This design was run with a modified .lib file in place of the original IHP SG13G2 PDK's. Gate delays, capacitances and power were changed (see the excerpt below), so these are not the results of the original IHP SG13G2. The PDK's .lef, .gds and wire RC files are unchanged.

$ cat src/rtl/count_monitor_if.sv
// Bus between an up-counter (or its driver) and the count_monitor checker.
// The master side supplies the observed count and qualifiers; the slave side
// (the monitor) returns the wrap/error reporting and lock status.
interface count_monitor_if #(
  parameter int WIDTH  = 4,
  parameter int WRAP_W = 8
);
  logic [WIDTH-1:0]  count;
  logic              count_vld;
  logic              clr;
  logic              wrap_pulse;
  logic              err_pulse;
  logic [WRAP_W-1:0] wrap_cnt;
  logic [3:0]        err_cnt;
  logic              locked;
  logic [1:0]        state;

  modport master (
    output count, count_vld, clr,
    input  wrap_pulse, err_pulse, wrap_cnt, err_cnt, locked, state
  );

  modport slave (
    input  count, count_vld, clr,
    output wrap_pulse, err_pulse, wrap_cnt, err_cnt, locked, state
  );
endinterface

$ cat src/rtl/count_monitor.sv
// count_monitor: checks that an observed count advances by +1 per valid
// sample (wrapping max->0), reports wraps, sequence errors and lock status.
// Optional build macro COUNT_MONITOR_HOLD_ERR_EN: when defined, a repeated
// value in TRACK counts as an illegal transition instead of a benign stall.
//
// state  | meaning
// -------+--------------------------------------------------------------
// INIT   | waiting for first valid sample to seed the previous value
// TRACK  | locked; every valid sample is checked against prev+1
// FAULT  | ERR_LIMIT consecutive errors seen; waiting for count==0
module count_monitor #(
  parameter int WIDTH     = 4,
  parameter int WRAP_W    = 8,
  parameter int ERR_LIMIT = 3
) (
  input logic            i_clk,
  input logic            i_reset,
  count_monitor_if.slave bus
);

  typedef enum logic [1:0] {
    ST_INIT  = 2'b00,
    ST_TRACK = 2'b01,
    ST_FAULT = 2'b10
  } state_t;

  localparam logic [WIDTH-1:0]  LP_ONE       = {{(WIDTH-1){1'b0}}, 1'b1};
  localparam logic [WIDTH-1:0]  LP_MAX       = {WIDTH{1'b1}};
  localparam logic [WRAP_W-1:0] LP_WRAP_ONE  = {{(WRAP_W-1){1'b0}}, 1'b1};
  localparam logic [3:0]        LP_ERR_LIMIT = 4'(ERR_LIMIT);
`ifdef COUNT_MONITOR_HOLD_ERR_EN
  localparam logic              LP_HOLD_OK   = 1'b0;
`else
  localparam logic              LP_HOLD_OK   = 1'b1;
`endif

  state_t            r_state, w_state_nxt;
  logic [WIDTH-1:0]  r_prev, w_prev_nxt;
  logic [3:0]        r_consec, w_consec_nxt;
  logic [WRAP_W-1:0] r_wrap_cnt, w_wrap_cnt_nxt;
  logic [3:0]        r_err_cnt, w_err_cnt_nxt;
  logic              r_wrap_pulse, w_wrap_pulse_nxt;
  logic              r_err_pulse, w_err_pulse_nxt;
  logic              r_locked, w_locked_nxt;

  logic [WIDTH-1:0]  w_expected;
  logic [3:0]        w_consec_inc;
  logic              w_hold_benign;
  logic              w_at_max;

  assign w_expected    = r_prev + LP_ONE;
  assign w_consec_inc  = r_consec + 4'd1;
  assign w_hold_benign = (bus.count == r_prev) & LP_HOLD_OK;
  assign w_at_max      = (r_prev == LP_MAX);

  // State and statistics registers; reset wins over everything else.
  always_ff @(posedge i_clk) begin
    if (!i_reset) begin
      r_state      <= ST_INIT;
      r_prev       <= '0;
      r_consec     <= '0;
      r_wrap_cnt   <= '0;
      r_err_cnt    <= '0;
      r_wrap_pulse <= 1'b0;
      r_err_pulse  <= 1'b0;
      r_locked     <= 1'b0;
    end else begin
      r_state      <= w_state_nxt;
      r_prev       <= w_prev_nxt;
      r_consec     <= w_consec_nxt;
      r_wrap_cnt   <= w_wrap_cnt_nxt;
      r_err_cnt    <= w_err_cnt_nxt;
      r_wrap_pulse <= w_wrap_pulse_nxt;
      r_err_pulse  <= w_err_pulse_nxt;
      r_locked     <= w_locked_nxt;
    end
  end

  // Next-state and next-output decode for one sampling edge.
  always_comb begin
    w_state_nxt      = r_state;
    w_prev_nxt       = r_prev;
    w_consec_nxt     = r_consec;
    w_wrap_cnt_nxt   = r_wrap_cnt;
    w_err_cnt_nxt    = r_err_cnt;
    w_wrap_pulse_nxt = 1'b0;
    w_err_pulse_nxt  = 1'b0;

    if (bus.clr) begin
      // Soft clear discards the sample taken on the same edge.
      w_state_nxt    = ST_INIT;
      w_prev_nxt     = '0;
      w_consec_nxt   = '0;
      w_wrap_cnt_nxt = '0;
      w_err_cnt_nxt  = '0;
    end else if (bus.count_vld) begin
      w_prev_nxt = bus.count;
      case (r_state)
        ST_INIT: begin
          w_state_nxt = ST_TRACK;
        end
        ST_TRACK: begin
          if (w_hold_benign) begin
            w_consec_nxt = r_consec;
          end else if (bus.count == w_expected) begin
            w_consec_nxt = '0;
            if (w_at_max) begin
              w_wrap_pulse_nxt = 1'b1;
              if (r_wrap_cnt != {WRAP_W{1'b1}}) w_wrap_cnt_nxt = r_wrap_cnt + LP_WRAP_ONE;
            end
          end else begin
            w_err_pulse_nxt = 1'b1;
            w_consec_nxt    = w_consec_inc;
            if (r_err_cnt != 4'hF) w_err_cnt_nxt = r_err_cnt + 4'd1;
            if (w_consec_inc == LP_ERR_LIMIT) w_state_nxt = ST_FAULT;
          end
        end
        ST_FAULT: begin
          // Upstream counter restarting from zero re-establishes tracking.
          if (bus.count == '0) begin
            w_consec_nxt = '0;
            w_state_nxt  = ST_TRACK;
          end
        end
        default: begin
          w_state_nxt = ST_INIT;
        end
      endcase
    end

    w_locked_nxt = (w_state_nxt == ST_TRACK);
  end

  assign bus.wrap_pulse = r_wrap_pulse;
  assign bus.err_pulse  = r_err_pulse;
  assign bus.wrap_cnt   = r_wrap_cnt;
  assign bus.err_cnt    = r_err_cnt;
  assign bus.locked     = r_locked;
  assign bus.state      = r_state;

endmodule

$ cat src/flat_wrapper.sv
// flat-port wrapper written by rule: the top's interface ports become plain ports
module count_monitor_flat 
#(
  parameter int WIDTH     = 4,
  parameter int WRAP_W    = 8,
  parameter int ERR_LIMIT = 3
)
  (i_clk, i_reset, bus_count, bus_count_vld, bus_clr, bus_wrap_pulse, bus_err_pulse, bus_wrap_cnt, bus_err_cnt, bus_locked, bus_state);
  count_monitor_if #(.WIDTH(WIDTH), .WRAP_W(WRAP_W)) bus_i ();
  input logic i_clk;
  input logic i_reset;
  input wire logic [$bits(bus_i.count)-1:0] bus_count;
  input wire logic [$bits(bus_i.count_vld)-1:0] bus_count_vld;
  input wire logic [$bits(bus_i.clr)-1:0] bus_clr;
  output wire logic [$bits(bus_i.wrap_pulse)-1:0] bus_wrap_pulse;
  output wire logic [$bits(bus_i.err_pulse)-1:0] bus_err_pulse;
  output wire logic [$bits(bus_i.wrap_cnt)-1:0] bus_wrap_cnt;
  output wire logic [$bits(bus_i.err_cnt)-1:0] bus_err_cnt;
  output wire logic [$bits(bus_i.locked)-1:0] bus_locked;
  output wire logic [$bits(bus_i.state)-1:0] bus_state;
  assign bus_i.count = bus_count;
  assign bus_i.count_vld = bus_count_vld;
  assign bus_i.clr = bus_clr;
  assign bus_wrap_pulse = bus_i.wrap_pulse;
  assign bus_err_pulse = bus_i.err_pulse;
  assign bus_wrap_cnt = bus_i.wrap_cnt;
  assign bus_err_cnt = bus_i.err_cnt;
  assign bus_locked = bus_i.locked;
  assign bus_state = bus_i.state;
  count_monitor #(.WIDTH(WIDTH), .WRAP_W(WRAP_W), .ERR_LIMIT(ERR_LIMIT)) u_core (.i_clk(i_clk), .i_reset(i_reset), .bus(bus_i));
endmodule
$ cat config.mk
export PLATFORM = ihp-sg13g2
export DESIGN_NAME = count_monitor_flat
export DESIGN_NICKNAME = d
export VERILOG_FILES = /design/src/rtl/count_monitor_if.sv /design/src/rtl/count_monitor.sv /design/src/flat_wrapper.sv
export SDC_FILE = /design/constraint.sdc
export NUM_CORES = 1
export LEC_CHECK = 0
export BUFFER_PORTS_ARGS = -buffer_cell sg13g2_buf_2
export CAP_MARGIN = 10
export CORE_MARGIN = 25
export CORE_UTILIZATION = 50
export CTS_CLUSTER_DIAMETER = 80
export DETAILED_ROUTE_END_ITERATION = 16
export LIB_FILES = /design/modified/sg13g2_stdcell_typ_1p20V_25C.lib
export PLACE_DENSITY = 0.68
export SETUP_SLACK_MARGIN = 0.2
export SLEW_MARGIN = 5
export SYNTH_ARGS = -nofsm -noshare
export SYNTH_HDL_FRONTEND = slang
export SYNTH_SLANG_ARGS = --single-unit
$ cat constraint.sdc
create_clock -name i_clk -period 3 [get_ports i_clk]
set_clock_uncertainty 0.05 [all_clocks]
set_input_delay 0.3 -clock i_clk [delete_from_list [all_inputs] [get_ports i_clk]]
set_output_delay 0.3 -clock i_clk [all_outputs]
set_load 0.05 [all_outputs]
$ cat ihp-sg13g2_excerpts/config.mk
# From ihp-sg13g2/config.mk (excerpt)
# A value set with ?= is a default, which the design's own settings replace.
export DONT_USE_CELLS += \
sg13g2_lgcp_1 \
sg13g2_sighold \
sg13g2_slgcp_1 \
sg13g2_dfrbp_2
export MIN_ROUTING_LAYER    ?= Metal2
export MAX_ROUTING_LAYER    ?= Metal5
$ cat ihp-sg13g2_excerpts/tech.lef
# From ihp-sg13g2/lef/sg13g2_tech.lef (excerpt)
LAYER Metal2
  TYPE ROUTING ;
  DIRECTION VERTICAL ;
  PITCH 0.48 ;
  WIDTH 0.20 ;
END Metal2
LAYER Metal3
  TYPE ROUTING ;
  DIRECTION HORIZONTAL ;
  PITCH 0.42 ;
  WIDTH 0.20 ;
END Metal3
LAYER Metal4
  TYPE ROUTING ;
  DIRECTION VERTICAL ;
  PITCH 0.48 ;
  WIDTH 0.20 ;
END Metal4
LAYER Metal5
  TYPE ROUTING ;
  DIRECTION HORIZONTAL ;
  PITCH 0.42 ;
  WIDTH 0.20 ;
END Metal5
# From ihp-sg13g2/lef/sg13g2_stdcell.lef (excerpt)
SITE CoreSite
  CLASS CORE ;
  SIZE 0.48 BY 3.78 ;
END CoreSite
$ cat ihp-sg13g2_excerpts/setRC.tcl
# From ihp-sg13g2/setRC.tcl (excerpt)
# kohm/um and pF/um, for estimates until the routed wires are extracted.
set_layer_rc -layer Metal2 -resistance 2.53519E-03 -capacitance 1.69121E-04
set_layer_rc -layer Metal3 -resistance 1.54329E-03 -capacitance 1.82832E-04
set_layer_rc -layer Metal4 -resistance 6.31424E-04 -capacitance 1.66454E-04
set_layer_rc -layer Metal5 -resistance 6.84051E-04 -capacitance 8.57431E-05
set_wire_rc -signal -resistance 2.07259E-03 -capacitance 1.73072E-04
set_wire_rc -clock -resistance 2.48603E-03 -capacitance 1.44812E-04
$ cat ihp-sg13g2_excerpts/modified/cells.lib
/* modified .lib: these are not the original PDK's values */
/* An excerpt, not the whole library; the values are the modified ones that the flow read. Cells:
   for some kinds of gate, the type with the most instances after synthesis of run 1. It also covers
   part of the worst setup path after synthesis of run 1. Some of that path's arcs have their delay
   table, with only the index points near the path's slews and loads. Of an arc's conditions, only
   those that set its delay on the path are kept. The other tables are samples, cut to their first
   index points. Everything else is left out. */
/* /design/modified/sg13g2_stdcell_typ_1p20V_25C.lib (modified) */
library (sg13g2_stdcell_typ_1p20V_25C) {
  delay_model : table_lookup;
  capacitive_load_unit (1,pf);
  leakage_power_unit : "1pW";
  time_unit : "1ns";
  voltage_unit : "1V";
  nom_voltage : 1.2;
  power_lut_template (POWER_7x7ds1) {
    variable_1 : input_transition_time;
    variable_2 : total_output_net_capacitance;
  }
  lu_table_template (TIMING_DELAY_7x7ds1) {
    variable_1 : input_net_transition;
    variable_2 : total_output_net_capacitance;
  }
  power_lut_template (passive_POWER_7x1ds1) {
    variable_1 : input_transition_time;
  }
  cell (sg13g2_a21oi_1) {
    area : 9.072;
    cell_leakage_power : 250.705;
    pin (Y) {
      direction : "output";
      function : "!((A1*A2)+B1)";
    }
    pin (A1) {
      direction : "input";
      capacitance : 0.00262211;
    }
    pin (A2) {
      direction : "input";
      capacitance : 0.00265306;
    }
    pin (B1) {
      direction : "input";
      capacitance : 0.00250411;
    }
  }
  cell (sg13g2_a221oi_1) {
    area : 14.5152;
    pin (Y) {
      direction : "output";
      function : "!((A1*A2)+(B1*B2)+C1)";
      timing () {
        related_pin : "A1";
        timing_sense : negative_unate;
        timing_type : combinational;
        when : "(A2 * B1 * !B2 * !C1)";
        cell_rise (TIMING_DELAY_7x7ds1) {
          index_1 ("0.0186, 0.0966");
          index_2 ("0.001, 0.0234, 0.039");
          values ( \
            "0.118537, 0.341159, 0.493862", \
            "0.150002, 0.374958, 0.528041" \
          );
        }
      }
    }
    pin (A1) {
      direction : "input";
      capacitance : 0.0025809;
    }
    pin (A2) {
      direction : "input";
      capacitance : 0.00261215;
    }
    pin (B1) {
      direction : "input";
      capacitance : 0.00254434;
    }
    pin (B2) {
      direction : "input";
      capacitance : 0.00262791;
    }
    pin (C1) {
      direction : "input";
      capacitance : 0.00248463;
    }
  }
  cell (sg13g2_and2_1) {
    area : 9.072;
    cell_leakage_power : 181.645;
    pin (X) {
      direction : "output";
      function : "(A*B)";
      timing () {
        related_pin : "A";
        timing_sense : positive_unate;
        timing_type : combinational;
        cell_rise (TIMING_DELAY_7x7ds1) {
          index_1 ("0.0186, 0.0966, 0.174");
          index_2 ("0.001, 0.0234");
          values ( \
            "0.113369, 0.23099", \
            "0.168413, 0.287699", \
            "0.204535, 0.325233" \
          );
        }
      }
      internal_power () {
        related_pin : "B";
        rise_power (POWER_7x7ds1) {
          index_1 ("0.0186, 0.0966");
          index_2 ("0.001, 0.0234");
          values ( \
            "0.00460884, 0.00484622", \
            "0.00446344, 0.00467593" \
          );
        }
      }
    }
    pin (A) {
      direction : "input";
      capacitance : 0.0021866;
    }
    pin (B) {
      direction : "input";
      capacitance : 0.00218106;
    }
  }
  cell (sg13g2_buf_1) {
    area : 7.2576;
    cell_leakage_power : 265.864;
    pin (X) {
      direction : "output";
      function : "A";
    }
    pin (A) {
      direction : "input";
      capacitance : 0.00162964;
    }
  }
  cell (sg13g2_buf_8) {
    area : 23.5872;
    pin (X) {
      direction : "output";
      function : "A";
      timing () {
        related_pin : "A";
        timing_sense : positive_unate;
        timing_type : combinational;
        cell_rise (TIMING_DELAY_7x7ds1) {
          index_1 ("0.0966, 0.174, 0.3294, 0.6408");
          index_2 ("0.001, 0.1872");
          values ( \
            "0.172368, 0.308559", \
            "0.217628, 0.357431", \
            "0.283073, 0.431088", \
            "0.373307, 0.538905" \
          );
        }
      }
    }
    pin (A) {
      direction : "input";
      capacitance : 0.00616736;
    }
  }
  cell (sg13g2_dfrbpq_1) {
    area : 48.9888;
    cell_leakage_power : 878.088;
    pin (Q) {
      direction : "output";
      function : "IQ";
      timing () {
        related_pin : "CLK";
        timing_sense : non_unate;
        timing_type : rising_edge;
        cell_rise (TIMING_DELAY_7x7ds1) {
          index_1 ("0.0186, 0.0966, 0.174");
          index_2 ("0.001, 0.0234, 0.039");
          values ( \
            "0.182885, 0.259221, 0.3099", \
            "0.226843, 0.303851, 0.354667", \
            "0.256876, 0.333742, 0.384545" \
          );
        }
      }
    }
    pin (CLK) {
      direction : "input";
      capacitance : 0.00254811;
      internal_power () {
        rise_power (passive_POWER_7x1ds1) {
          index_1 ("0.0186, 0.0966");
          values ( \
            "0.00629668, 0.00607648" \
          );
        }
      }
    }
    pin (D) {
      direction : "input";
      capacitance : 0.00130605;
    }
    pin (RESET_B) {
      direction : "input";
      capacitance : 0.00467973;
    }
    ff (IQ,IQN) {
      clear : "RESET_B'";
      clocked_on : "CLK";
      next_state : "D";
    }
  }
  cell (sg13g2_inv_1) {
    area : 5.4432;
    cell_leakage_power : 114.666;
    pin (Y) {
      direction : "output";
      function : "!(A)";
      timing () {
        related_pin : "A";
        timing_sense : negative_unate;
        timing_type : combinational;
        cell_rise (TIMING_DELAY_7x7ds1) {
          index_1 ("0.0186, 0.0966");
          index_2 ("0.001, 0.0234, 0.039");
          values ( \
            "0.0316696, 0.130741, 0.197331", \
            "0.0613434, 0.196164, 0.265407" \
          );
        }
      }
    }
    pin (A) {
      direction : "input";
      capacitance : 0.00215059;
    }
  }
  cell (sg13g2_mux2_1) {
    area : 18.144;
    cell_leakage_power : 312.851;
    pin (X) {
      direction : "output";
      function : "(!S*A0)+(S*A1)";
    }
    pin (A0) {
      direction : "input";
      capacitance : 0.00291958;
    }
    pin (A1) {
      direction : "input";
      capacitance : 0.00302884;
    }
    pin (S) {
      direction : "input";
      capacitance : 0.00530283;
    }
  }
  cell (sg13g2_mux2_2) {
    area : 19.9584;
    pin (X) {
      direction : "output";
      function : "(!S*A0)+(S*A1)";
      timing () {
        related_pin : "S";
        timing_sense : negative_unate;
        timing_type : combinational;
        when : "(A0 * !A1)";
        cell_fall (TIMING_DELAY_7x7ds1) {
          index_1 ("0.0966, 0.174, 0.3294");
          index_2 ("0.001, 0.0468");
          values ( \
            "0.220381, 0.310266", \
            "0.244671, 0.334335", \
            "0.279603, 0.369216" \
          );
        }
      }
    }
    pin (A0) {
      direction : "input";
      capacitance : 0.00291068;
    }
    pin (A1) {
      direction : "input";
      capacitance : 0.00301903;
    }
    pin (S) {
      direction : "input";
      capacitance : 0.00529429;
    }
  }
  cell (sg13g2_nand3_1) {
    area : 9.072;
    cell_leakage_power : 199.653;
    pin (Y) {
      direction : "output";
      function : "!(A*B*C)";
      internal_power () {
        related_pin : "C";
        rise_power (POWER_7x7ds1) {
          index_1 ("0.0186, 0.0966, 0.174");
          index_2 ("0.001, 0.0234, 0.039");
          values ( \
            "0.00172299, 0.00173173, 0.0017027", \
            "0.00156745, 0.00165356, 0.00164931", \
            "0.00161133, 0.00161224, 0.00163553" \
          );
        }
      }
    }
    pin (A) {
      direction : "input";
      capacitance : 0.00210223;
    }
    pin (B) {
      direction : "input";
      capacitance : 0.00219693;
    }
    pin (C) {
      direction : "input";
      capacitance : 0.00217479;
    }
  }
  cell (sg13g2_nand4_1) {
    area : 10.8864;
    pin (Y) {
      direction : "output";
      function : "!(A*B*C*D)";
      timing () {
        related_pin : "D";
        timing_sense : negative_unate;
        timing_type : combinational;
        cell_fall (TIMING_DELAY_7x7ds1) {
          index_1 ("0.0186, 0.0966");
          index_2 ("0.001, 0.0234");
          values ( \
            "0.11365, 0.357419", \
            "0.149048, 0.397279" \
          );
        }
      }
    }
    pin (A) {
      direction : "input";
      capacitance : 0.00209585;
    }
    pin (B) {
      direction : "input";
      capacitance : 0.00219755;
    }
    pin (C) {
      direction : "input";
      capacitance : 0.00221122;
    }
    pin (D) {
      direction : "input";
      capacitance : 0.00218952;
    }
  }
  cell (sg13g2_nor3_1) {
    area : 9.072;
    cell_leakage_power : 248.17;
    pin (Y) {
      direction : "output";
      function : "!(A+B+C)";
      timing () {
        related_pin : "A";
        timing_sense : negative_unate;
        timing_type : combinational;
        cell_rise (TIMING_DELAY_7x7ds1) {
          index_1 ("0.0186, 0.0966");
          index_2 ("0.001, 0.0234");
          values ( \
            "0.126665, 0.454743", \
            "0.168861, 0.499924" \
          );
        }
      }
    }
    pin (A) {
      direction : "input";
      capacitance : 0.00304109;
    }
    pin (B) {
      direction : "input";
      capacitance : 0.00305248;
    }
    pin (C) {
      direction : "input";
      capacitance : 0.00292775;
    }
  }
  cell (sg13g2_o21ai_1) {
    area : 9.072;
    cell_leakage_power : 214.022;
    pin (Y) {
      direction : "output";
      function : "!((A1+A2)*B1)";
      timing () {
        related_pin : "A1";
        timing_sense : negative_unate;
        timing_type : combinational;
        cell_rise (TIMING_DELAY_7x7ds1) {
          index_1 ("0.0186, 0.0966");
          index_2 ("0.001, 0.0234, 0.039");
          values ( \
            "0.100931, 0.337677, 0.499786", \
            "0.143976, 0.386608, 0.549145" \
          );
        }
      }
    }
    pin (A1) {
      direction : "input";
      capacitance : 0.00252866;
    }
    pin (A2) {
      direction : "input";
      capacitance : 0.00250545;
    }
    pin (B1) {
      direction : "input";
      capacitance : 0.00240722;
    }
  }
  cell (sg13g2_or4_2) {
    area : 16.3296;
    cell_leakage_power : 216.008;
    pin (X) {
      direction : "output";
      function : "(A+B+C+D)";
      timing () {
        related_pin : "A";
        timing_sense : positive_unate;
        timing_type : combinational;
        cell_rise (TIMING_DELAY_7x7ds1) {
          index_1 ("0.0186, 0.0966");
          index_2 ("0.001, 0.0468, 0.078");
          values ( \
            "0.103361, 0.203938, 0.262932", \
            "0.163722, 0.264631, 0.323576" \
          );
        }
      }
    }
    pin (A) {
      direction : "input";
      capacitance : 0.00200298;
    }
    pin (B) {
      direction : "input";
      capacitance : 0.0019462;
    }
    pin (C) {
      direction : "input";
      capacitance : 0.00192153;
    }
    pin (D) {
      direction : "input";
      capacitance : 0.00185489;
    }
  }
  cell (sg13g2_tiehi) {
    area : 7.2576;
    cell_leakage_power : 117.294;
    pin (L_HI) {
      direction : "output";
      function : "1";
    }
  }
  cell (sg13g2_xor2_1) {
    area : 14.5152;
    cell_leakage_power : 325.278;
    pin (X) {
      direction : "output";
      function : "(A^B)";
      timing () {
        related_pin : "B";
        timing_sense : positive_unate;
        timing_type : combinational;
        when : "!A";
        cell_rise (TIMING_DELAY_7x7ds1) {
          index_1 ("0.0186, 0.0966");
          index_2 ("0.001, 0.0234");
          values ( \
            "0.123517, 0.335523", \
            "0.17519, 0.390779" \
          );
        }
      }
    }
    pin (A) {
      direction : "input";
      capacitance : 0.00499838;
    }
    pin (B) {
      direction : "input";
      capacitance : 0.00446798;
    }
  }
}
(results with the modified .lib)
# Yosys cells after proc, flatten, opt, wreduce, memory -nomap -nowiden
# Cells that the tools add are included.
[classes]
mul = 0
n_shift = 0
n_bitwise = 5
eq_ne = 11
n_lt_le_gt_ge = 0
n_div = 0
mux = 13
reduce_logical = 9
addsub = 4
[op_table]
columns = ["cell", "n"]
rows = [
  ["4-bit by 1-bit adder with 4-bit output, second input constant", 3],
  ["2-bit two-way mux", 6],
  ["4-bit two-way mux", 3],
  ["8-bit by 1-bit adder with 8-bit output, second input constant", 1],
  ["4-bit equality test", 2],
  ["8-bit != test, second input constant", 1],
  ["4-bit one-hot mux with 2 select lines", 1],
  ["2-bit one-hot mux with 3 select lines", 1],
  ["6-bit AND reduction", 1],
  ["6-bit OR reduction", 1],
  ["1-bit NOT", 5],
  ["5-bit AND reduction", 1],
  ["5-bit OR reduction", 1],
  ["2-bit by 1-bit equality test with 1-bit output, second input constant", 2],
  ["4-bit by 2-bit equality test with 1-bit output, second input constant", 1],
  ["4-bit equality test, second input constant", 1],
  ["4-bit zero test", 1],
  ["4-bit != test, second input constant", 1],
  ["4-bit AND reduction", 1],
  ["2-bit equality test, second input constant", 1],
  ["2-bit zero test", 1],
  ["1-bit two-way mux", 2],
  ["2-bit by 1-bit != test with 1-bit output, second input constant", 1],
  ["2-bit != test, second input constant", 1],
  ["other kinds (2)", 2],
]
[totals]
rom_bits = 0
n_memories = 0
latch_bits = 0
input_bits = 8
wordCells = 50
output_inout_bits = 17
regBits = 25
ram_bits = 0

# Longest topological paths before layout
# Gate-level depths: netlist of run 1.
[depth]
word_depth = 9
ltp_mapped = 7

# Worst setup path before layout of run 1
# OpenSTA, ideal clock, no wires.
[synth_timing]
kind = "input -> register"
startpoint = "input port bus_count[3]"
endpoint = "register u_core.r_err_cnt[2] (netlist: u_core.bus.err_cnt[2])"
setup_time_ns = 0.168
slack_ns = 1.017
arrival_time_ns = 1.766
path_stages = 6
required_time_ns = 2.782
cell_sequence = "xor2_1 mux2_2 a221oi_1 buf_8 nand4_1 a221oi_1"
[synth_between]
elab_chain_len = 3
elab_cells_between_ends = 5
[synth_rtl]
columns = ["item", "line", "source"]
rows = [
  ["from (decl)", "flat_wrapper.sv:12", "input wire logic [$bits(bus_i.count)-1:0] bus_count;"],
  ["4-bit equality test, on equally long branches", "count_monitor.sv:53, count_monitor.sv:105", ""],
  ["1-bit NOT (no source line)", "-", ""],
  ["5-bit AND reduction (no source line) (*)", "-", ""],
  ["to (signal assigned)", "count_monitor.sv:72", "r_err_cnt <= w_err_cnt_nxt;"],
  ["to (decl)", "count_monitor.sv:41", "logic [3:0] r_err_cnt, w_err_cnt_nxt;"],
]
# Every way passes the cells marked *; elsewhere a longest branch is shown, timed or not.
# A chain may end at the register's enable or synchronous reset.

# Worst setup path after layout of run 1
[layout_timing]
startpoint = "register u_core.r_prev[3]"
endpoint = "register u_core.r_consec[3]"
[layout_between]
elab_chain_len = 5
elab_cells_between_ends = 8
[layout_rtl]
columns = ["item", "line", "source"]
rows = [
  ["from (decl)", "count_monitor.sv:38", "logic [WIDTH-1:0] r_prev, w_prev_nxt;"],
  ["from (signal assigned)", "count_monitor.sv:69", "r_prev <= w_prev_nxt;"],
  ["4-bit by 1-bit adder with 4-bit output", "count_monitor.sv:51", "assign w_expected = r_prev + LP_ONE;"],
  ["4-bit equality test", "count_monitor.sv:105", "end else if (bus.count == w_expected) begin"],
  ["4-bit two-way mux", "count_monitor.sv:105", ""],
  ["4-bit two-way mux", "count_monitor.sv:103", "if (w_hold_benign) begin"],
  ["4-bit one-hot mux with 2 select lines", "count_monitor.sv:98", "case (r_state)"],
  ["to (signal assigned)", "count_monitor.sv:70", "r_consec <= w_consec_nxt;"],
  ["to (decl)", "count_monitor.sv:39", "logic [3:0] r_consec, w_consec_nxt;"],
]
# Parallel ways exist; a longest one is shown, timed or not. The select of a mux whose other input is x is not followed.

# Cells and area after synthesis of run 1, for the excerpt's cell types
[synth_cell_usage]
columns = ["cell", "n", "total_area_um2"]
rows = [
  ["dfrbpq_1", 25, 1224.7],
  ["and2_1", 16, 145.2],
  ["nand3_1", 15, 136.1],
  ["inv_1", 13, 70.8],
  ["a21oi_1", 12, 108.9],
  ["nor3_1", 12, 108.9],
  ["nand4_1", 9, 98.0],
  ["a221oi_1", 6, 87.1],
  ["buf_1", 6, 43.5],
  ["mux2_1", 5, 90.7],
  ["xor2_1", 4, 58.1],
  ["o21ai_1", 3, 27.2],
  ["buf_8", 1, 23.6],
  ["mux2_2", 1, 20.0],
  ["or4_2", 1, 16.3],
  ["tiehi", 1, 7.3],
  ["types not in the excerpt (11)", 53, 509.8],
  ["total", 183, 2776.0],
]

# Slew, load and delay along the worst setup path after synthesis of run 1
# OpenSTA, ideal clock, no wires.
[synth_path_start]
kind = "input -> register"
input_arrival_ns = 0.3000
[synth_arcs]
columns = ["cell", "pins", "edge_in_out", "input_slew_ns", "output_load_pF", "cell_delay_ns"]
rows = [
  ["xor2_1", "B to X", "rise to rise", 0.0000, 0.0164, 0.2566],
  ["mux2_2", "S to X", "rise to fall", 0.2694, 0.0076, 0.2791],
  ["a221oi_1", "A1 to Y", "fall to rise", 0.0499, 0.0152, 0.2731],
  ["buf_8", "A to X", "rise to rise", 0.2866, 0.0229, 0.2822],
  ["nand4_1", "D to Y", "rise to fall", 0.0688, 0.0050, 0.1808],
  ["a221oi_1", "A2 to Y", "fall to rise", 0.1862, 0.0013, 0.1938],
]
[synth_path_end]
arrival_time_ns = 1.7655
required_time_ns = 2.7824
slack_ns = 1.0169

(results with the modified .lib)
==> reports/results.txt, run 1 <==
Synth top area cells - dfrbpq_1, and2_1, nand3_1
Fillcell total - 284
Drt drc - 0
H-Tree Depth - 2
Number of gates resized after CTS - 0
Worst r2r src - u_core.r_prev[3]
Vias per cell - 5.89
Type of origin of the critical path - flip-flop
#FFs+latches synth - 25
Initial antenna violation count - 0
# hold bufs at CTS - 0
F_max - 442 MHz
CP cell instances - xor2_1 -> mux2_2 -> a221oi_1 -> buf_1 -> nand4_1 -> nand3_1
Input/output buffers - 24
Largest net degree at the start of global routing - 9
Setup TNS - 0 ps
# setup viols final - 0
RSZ-0062 raised after global routing - false
Maxcap violations - 0
Max IR drop VDD - 1.21 mV
Full die area - 15,500 sq um
Max-fanout violation count - 0
Area grow syn2layout - 17.2%
Proportion of layout cells with a drive suffix above 1 - 14.3%
Die Height - 125 um
Core Box Area - 5310 sq um
Wl on Metal2 - 2860 um
CTS tree - done
Placed Area - 3140 sq um
Initial Utilization - 52.3%
Hold Fails Final Rpt - 0
Register area - 1220 sq um
Warnings, synthesis - 1
Metal4 global-route usage - 0.297%
Metal2 Resource Use GR - 12.2%
Pwr Total - 0.446 mW
CTS Buffer Depth - 2
Placed Cells incl. Taps - 230
Worst min path class - input port to flip-flop
Cell Count, Final, Fillers Out - 238
Worst-Margin Slew - 431 ps
Crit Path Max Fanout - 8
Hold EP - u_core.bus.state[1]
Vias in the first global route - 1,389
Drt pass-1 iters - 4
Status - finished clean
Syn Area/Cell - 15.2 sq um
Slowest CP cell - buf_1
I/O pin cnt - 25
Slowest cell delay on critical path - 420 ps
Pwr dens - 137 nW/um^2
Hold path depth - 2
Syn Inst Count - 183
Synth top area share - 44.1%
# diodes - 0
Sequential fraction of the synthesis area - 44.1%
Skew-Pair Late Insertion Delay - 380 ps
Leak - 285 nW
CTS clk-pin slew, worst paths - 90 ps
Setup CP Type - flip-flop to flip-flop
WL final - 5080 um
WP depth - 6
Clk root buf - buf_4
Worst R2R Setup Slack - 740 ps
Netlist cell types - 27
Post-layout util - 61.3%
Worst setup path startpoint - u_core.r_prev[3]
Area of the multi-input gates - 1390 sq um
RR Endpoint - u_core.r_consec[3]
GPL Wtd Cong - 0.484
Final period utilization - 75.5%
Length of routed Metal3 wiring - 2020 um
Metal3 Use GR - 6.70%
Hold_sp - i_reset
Most frequent cells in the layout - dfrbpq_1, tiehi, buf_2
Worst slack, placed - 639 ps
Routed wl Metal4 - 206 um
Slew Limit Headroom - 82.8%
Synthesized cell area - 2780 sq um
Worst path top cell family by delay - buffers and inverters
Vias - 1,402
Worst Reg-to-Reg Cells - 6
Iteration-0 DRC Markers - 95
Post-CTS Setup Inserts - 0
Tap Cells - 0
WP data arrival - 2440 ps
WL/cell - 21.4 um
Buffers and inverters on the worst path - 1
Min cycle time layout - 2260 ps
HPWL after detailed placement - 4050 um
First-pass GRT wire length - 8310 um
CTS buffer count - 5
Final WS setup - 736 ps
GRT Util Overall - 4.63%
Ys flop type - dfrbpq_1
Critical Path End Type - flip-flop
Worst EP required - 3180 ps
GR Overflow Total - 0
Clk sinks - 25
Routed Antenna Nets - 0
Hold slack - 157 ps
Design area - 3250 sq um
Pins Over Slew Limit - 0
Nets - 245
Area leader, netlist - dfrbpq_1
Die width - 125 um
Busiest grt layer - Metal2
FP Rows - 19
sequential cells by signal, summed over array words and instances (netlist names):
name                   count
u_core.r_prev              4
u_core.bus.wrap_cnt        8
u_core.bus.err_cnt         4
u_core.bus.state           2
u_core.bus.err_pulse       1
u_core.r_consec            4
u_core.bus.wrap_pulse      1
u_core.bus.locked          1
synth_stat cells, drive strengths merged (2+ instances only):
cell    count
nand2b      5
mux2        6
nor2b       4
xor2        4
nor3       12
buf         8
o21ai       3
nand3      15
inv        13
nand3b      2
nand2      13
a21oi      12
and4        5
nor4        5
nor2       11
a221oi      6
nand4       9
and3        3
a21o        3
and2       16
dfrbpq     25
metal layers:
layer   vias up  part of all wire, %
Metal1      755                    -
Metal2      611                   56
Metal3       36                   40
Metal4        0                  4.1
Metal5        -                    0
worst max path at each step:
stage                       endpoint  slack [ps]
2_1_floorplan  u_core.bus.err_cnt[2]        1020
3_3_place_gp      u_core.r_consec[2]         740
3_5_place_dp      u_core.r_consec[1]         640
4_1_cts           u_core.r_consec[3]         750
5_1_grt           u_core.r_consec[3]         530
6_report          u_core.r_consec[3]         740
logic make-up after synthesis:
kind of cell           Yosys count  share of synthesized area, %
AO/OA/AOI/OAI                   25                          9.80
buffers and inverters           21                          5.49
multiplexers                     6                          3.99
other                            1                         0.261
XOR/XNOR                         4                          2.09
flip-flops                      25                          44.1
AND/OR/NAND/NOR                101                          34.2
power breakdown:
group	switching [mW]	internal [mW]
clock network	0.0699	0.0822
logic	0.0255	0.0104
registers	0.00221	0.255
total	0.0977	0.348
layout make-up:
class                   instances  area share (%)
multi-input cells             136            42.8
flip-flops and latches         25            37.6
repair buffers                 31            8.25
tie cells                      25            5.58
clock buffers                   8            3.57
inverters                      13            2.18
No activity file was read; power rests on OpenSTA's default activity.
==> run 2, diff against run 1 <==
==> constraint.sdc (replaced) <==
create_clock -name i_clk -period 2.37 [get_ports i_clk]
set_clock_uncertainty 0.05 [all_clocks]
set_input_delay 0.237 -clock i_clk [delete_from_list [all_inputs] [get_ports i_clk]]
set_output_delay 0.237 -clock i_clk [all_outputs]
set_load 0.05 [all_outputs]
(results with the modified .lib)
==> run 2 against run 1 <==
Net effect:
- cell count is 2.5% higher
- first-iteration DRC count is 28% higher
- combinational power is 33% higher
- core utilization is 1.1 points higher
- flip-flop and latch count stayed put
- global-route usage is 0.065 points higher
- sequential share of layout area is 0.59 points lower
- via count is 0.21% higher
- fmax is 4.2% higher
- critical path depth stayed put
- final area is 1.7% higher
- critical path type unchanged
==> reports/results.txt, run 2 (synthesized netlist as in run 1, its figures left out) <==
Vias per cell - 5.76
H-Tree Depth - 2
GR Overflow Total - 0
Max-fanout violation count - 0
Hold_sp - bus_count[3]
CTS Buffer Depth - 2
Input/output buffers - 24
Metal3 Use GR - 7.18%
Placed Area - 3140 sq um
Initial Utilization - 52.3%
Iteration-0 DRC Markers - 122
CTS clk-pin slew, worst paths - 80 ps
CTS tree - done
Nets - 251
GPL Wtd Cong - 0.485
Crit Path Max Fanout - 7
Vias in the first global route - 1,379
Leak - 275 nW
First-pass GRT wire length - 8360 um
# setup viols final - 0
Min cycle time layout - 2170 ps
Worst R2R Setup Slack - 200 ps
Routed Antenna Nets - 0
Hold Fails Final Rpt - 0
Post-layout util - 62.3%
Setup CP Type - flip-flop to flip-flop
Status - finished clean
RSZ-0062 raised after global routing - true
WL final - 5210 um
# hold bufs at CTS - 0
Design area - 3310 sq um
Die Height - 125 um
Most frequent cells in the layout - buf_2, tiehi, dfrbpq_1
Hold EP - u_core.r_prev[3]
Area grow syn2layout - 19.2%
Maxcap violations - 0
Drt pass-1 iters - 4
Metal4 global-route usage - 0%
Full die area - 15,500 sq um
GRT Util Overall - 4.69%
Skew-Pair Late Insertion Delay - 390 ps
Worst-Margin Slew - 436 ps
Largest net degree at the start of global routing - 9
I/O pin cnt - 25
Drt drc - 0
HPWL after detailed placement - 4010 um
Critical Path End Type - flip-flop
Die width - 125 um
WP data arrival - 2370 ps
F_max - 460 MHz
Pins Over Slew Limit - 0
Setup TNS - 0 ps
Slew Limit Headroom - 82.6%
Worst EP required - 2570 ps
Busiest grt layer - Metal2
Pwr dens - 171 nW/um^2
Largest register FFs - 8
Pwr Total - 0.567 mW
Worst r2r src - u_core.r_prev[3]
Type of origin of the critical path - flip-flop
Max IR drop VDD - 2.47 mV
# diodes - 0
Clk root buf - buf_4
Worst min path class - input port to flip-flop
Worst Reg-to-Reg Cells - 6
RR Endpoint - u_core.bus.err_pulse
Core Box Area - 5310 sq um
Final period utilization - 91.7%
Clk sinks - 25
Proportion of layout cells with a drive suffix above 1 - 15.6%
Tap Cells - 0
Initial antenna violation count - 0
Hold slack - 89.1 ps
Hold path depth - 3
Metal2 Resource Use GR - 12.2%
Vias - 1,405
FP Rows - 19
CTS buffer count - 5
WL/cell - 21.3 um
[run 2: critical path: stages (launching register included)]
cell	delay, ps
dfrbpq_2	260
xor2_1	330
mux2_2	300
a221oi_1	410
buf_1	300
and2_2	230
and2_1	170
[run 2: worst max path at each step]
| stage | slack [ps] | depth (start not counted) | from | endpoint |
|---|---|---|---|---|
| 6_report | 200 | 6 | u_core.r_prev[3] | u_core.bus.err_pulse |
| 4_1_cts | 220 | 6 | u_core.r_prev[3] | u_core.r_consec[2] |
| 3_5_place_dp | 90 | 7 | bus_count[3] | u_core.r_consec[1] |
| 3_3_place_gp | 150 | 7 | bus_count[3] | u_core.r_consec[3] |
| 2_1_floorplan | 440 | 6 | u_core.r_prev[3] | u_core.bus.err_cnt[2] |
| 5_1_grt | 20 | 6 | u_core.r_prev[3] | u_core.bus.err_pulse |
[run 2: cell type report]
class | instances | area (sq um)
Clock buffer | 8 | 116
Fill cell | 285 | 2000
Inverter | 13 | 70.8
Multi-Input combinational cell | 136 | 1400
Sequential cell | 25 | 1230
Tie cell | 25 | 181
Timing Repair Buffer | 37 | 314
[run 2: repair_timing]
action / in CTS / in global routing
setup buffers: 0 / 5
endpoints found under the setup margin: 3 / 8
pin swaps: 0 / 11
resized for setup: 1 / 3
[run 2: per-layer routing]
layer,vias to the layer above,wire length [um]
Metal1,766,-
Metal4,0,166
Metal5,-,0
Metal2,609,2910
Metal3,30,2130
[run 2: per-stage QoR]
step | worst slack [ps] | std cells
finish | 197 | 244
global route | 23.1 | 244
CTS | 215 | 239
detailed placement | 93.2 | 231
global placement | 152 | 231
floorplan | 441 | 207
[run 2: power breakdown]
part | internal (mW) | switching [mW] | total [mW]
combinational | 0.0145 | 0.0333 | 0.0479
clock | 0.104 | 0.0883 | 0.192
sequential | 0.324 | 0.00285 | 0.326
total | 0.442 | 0.124 | 0.567
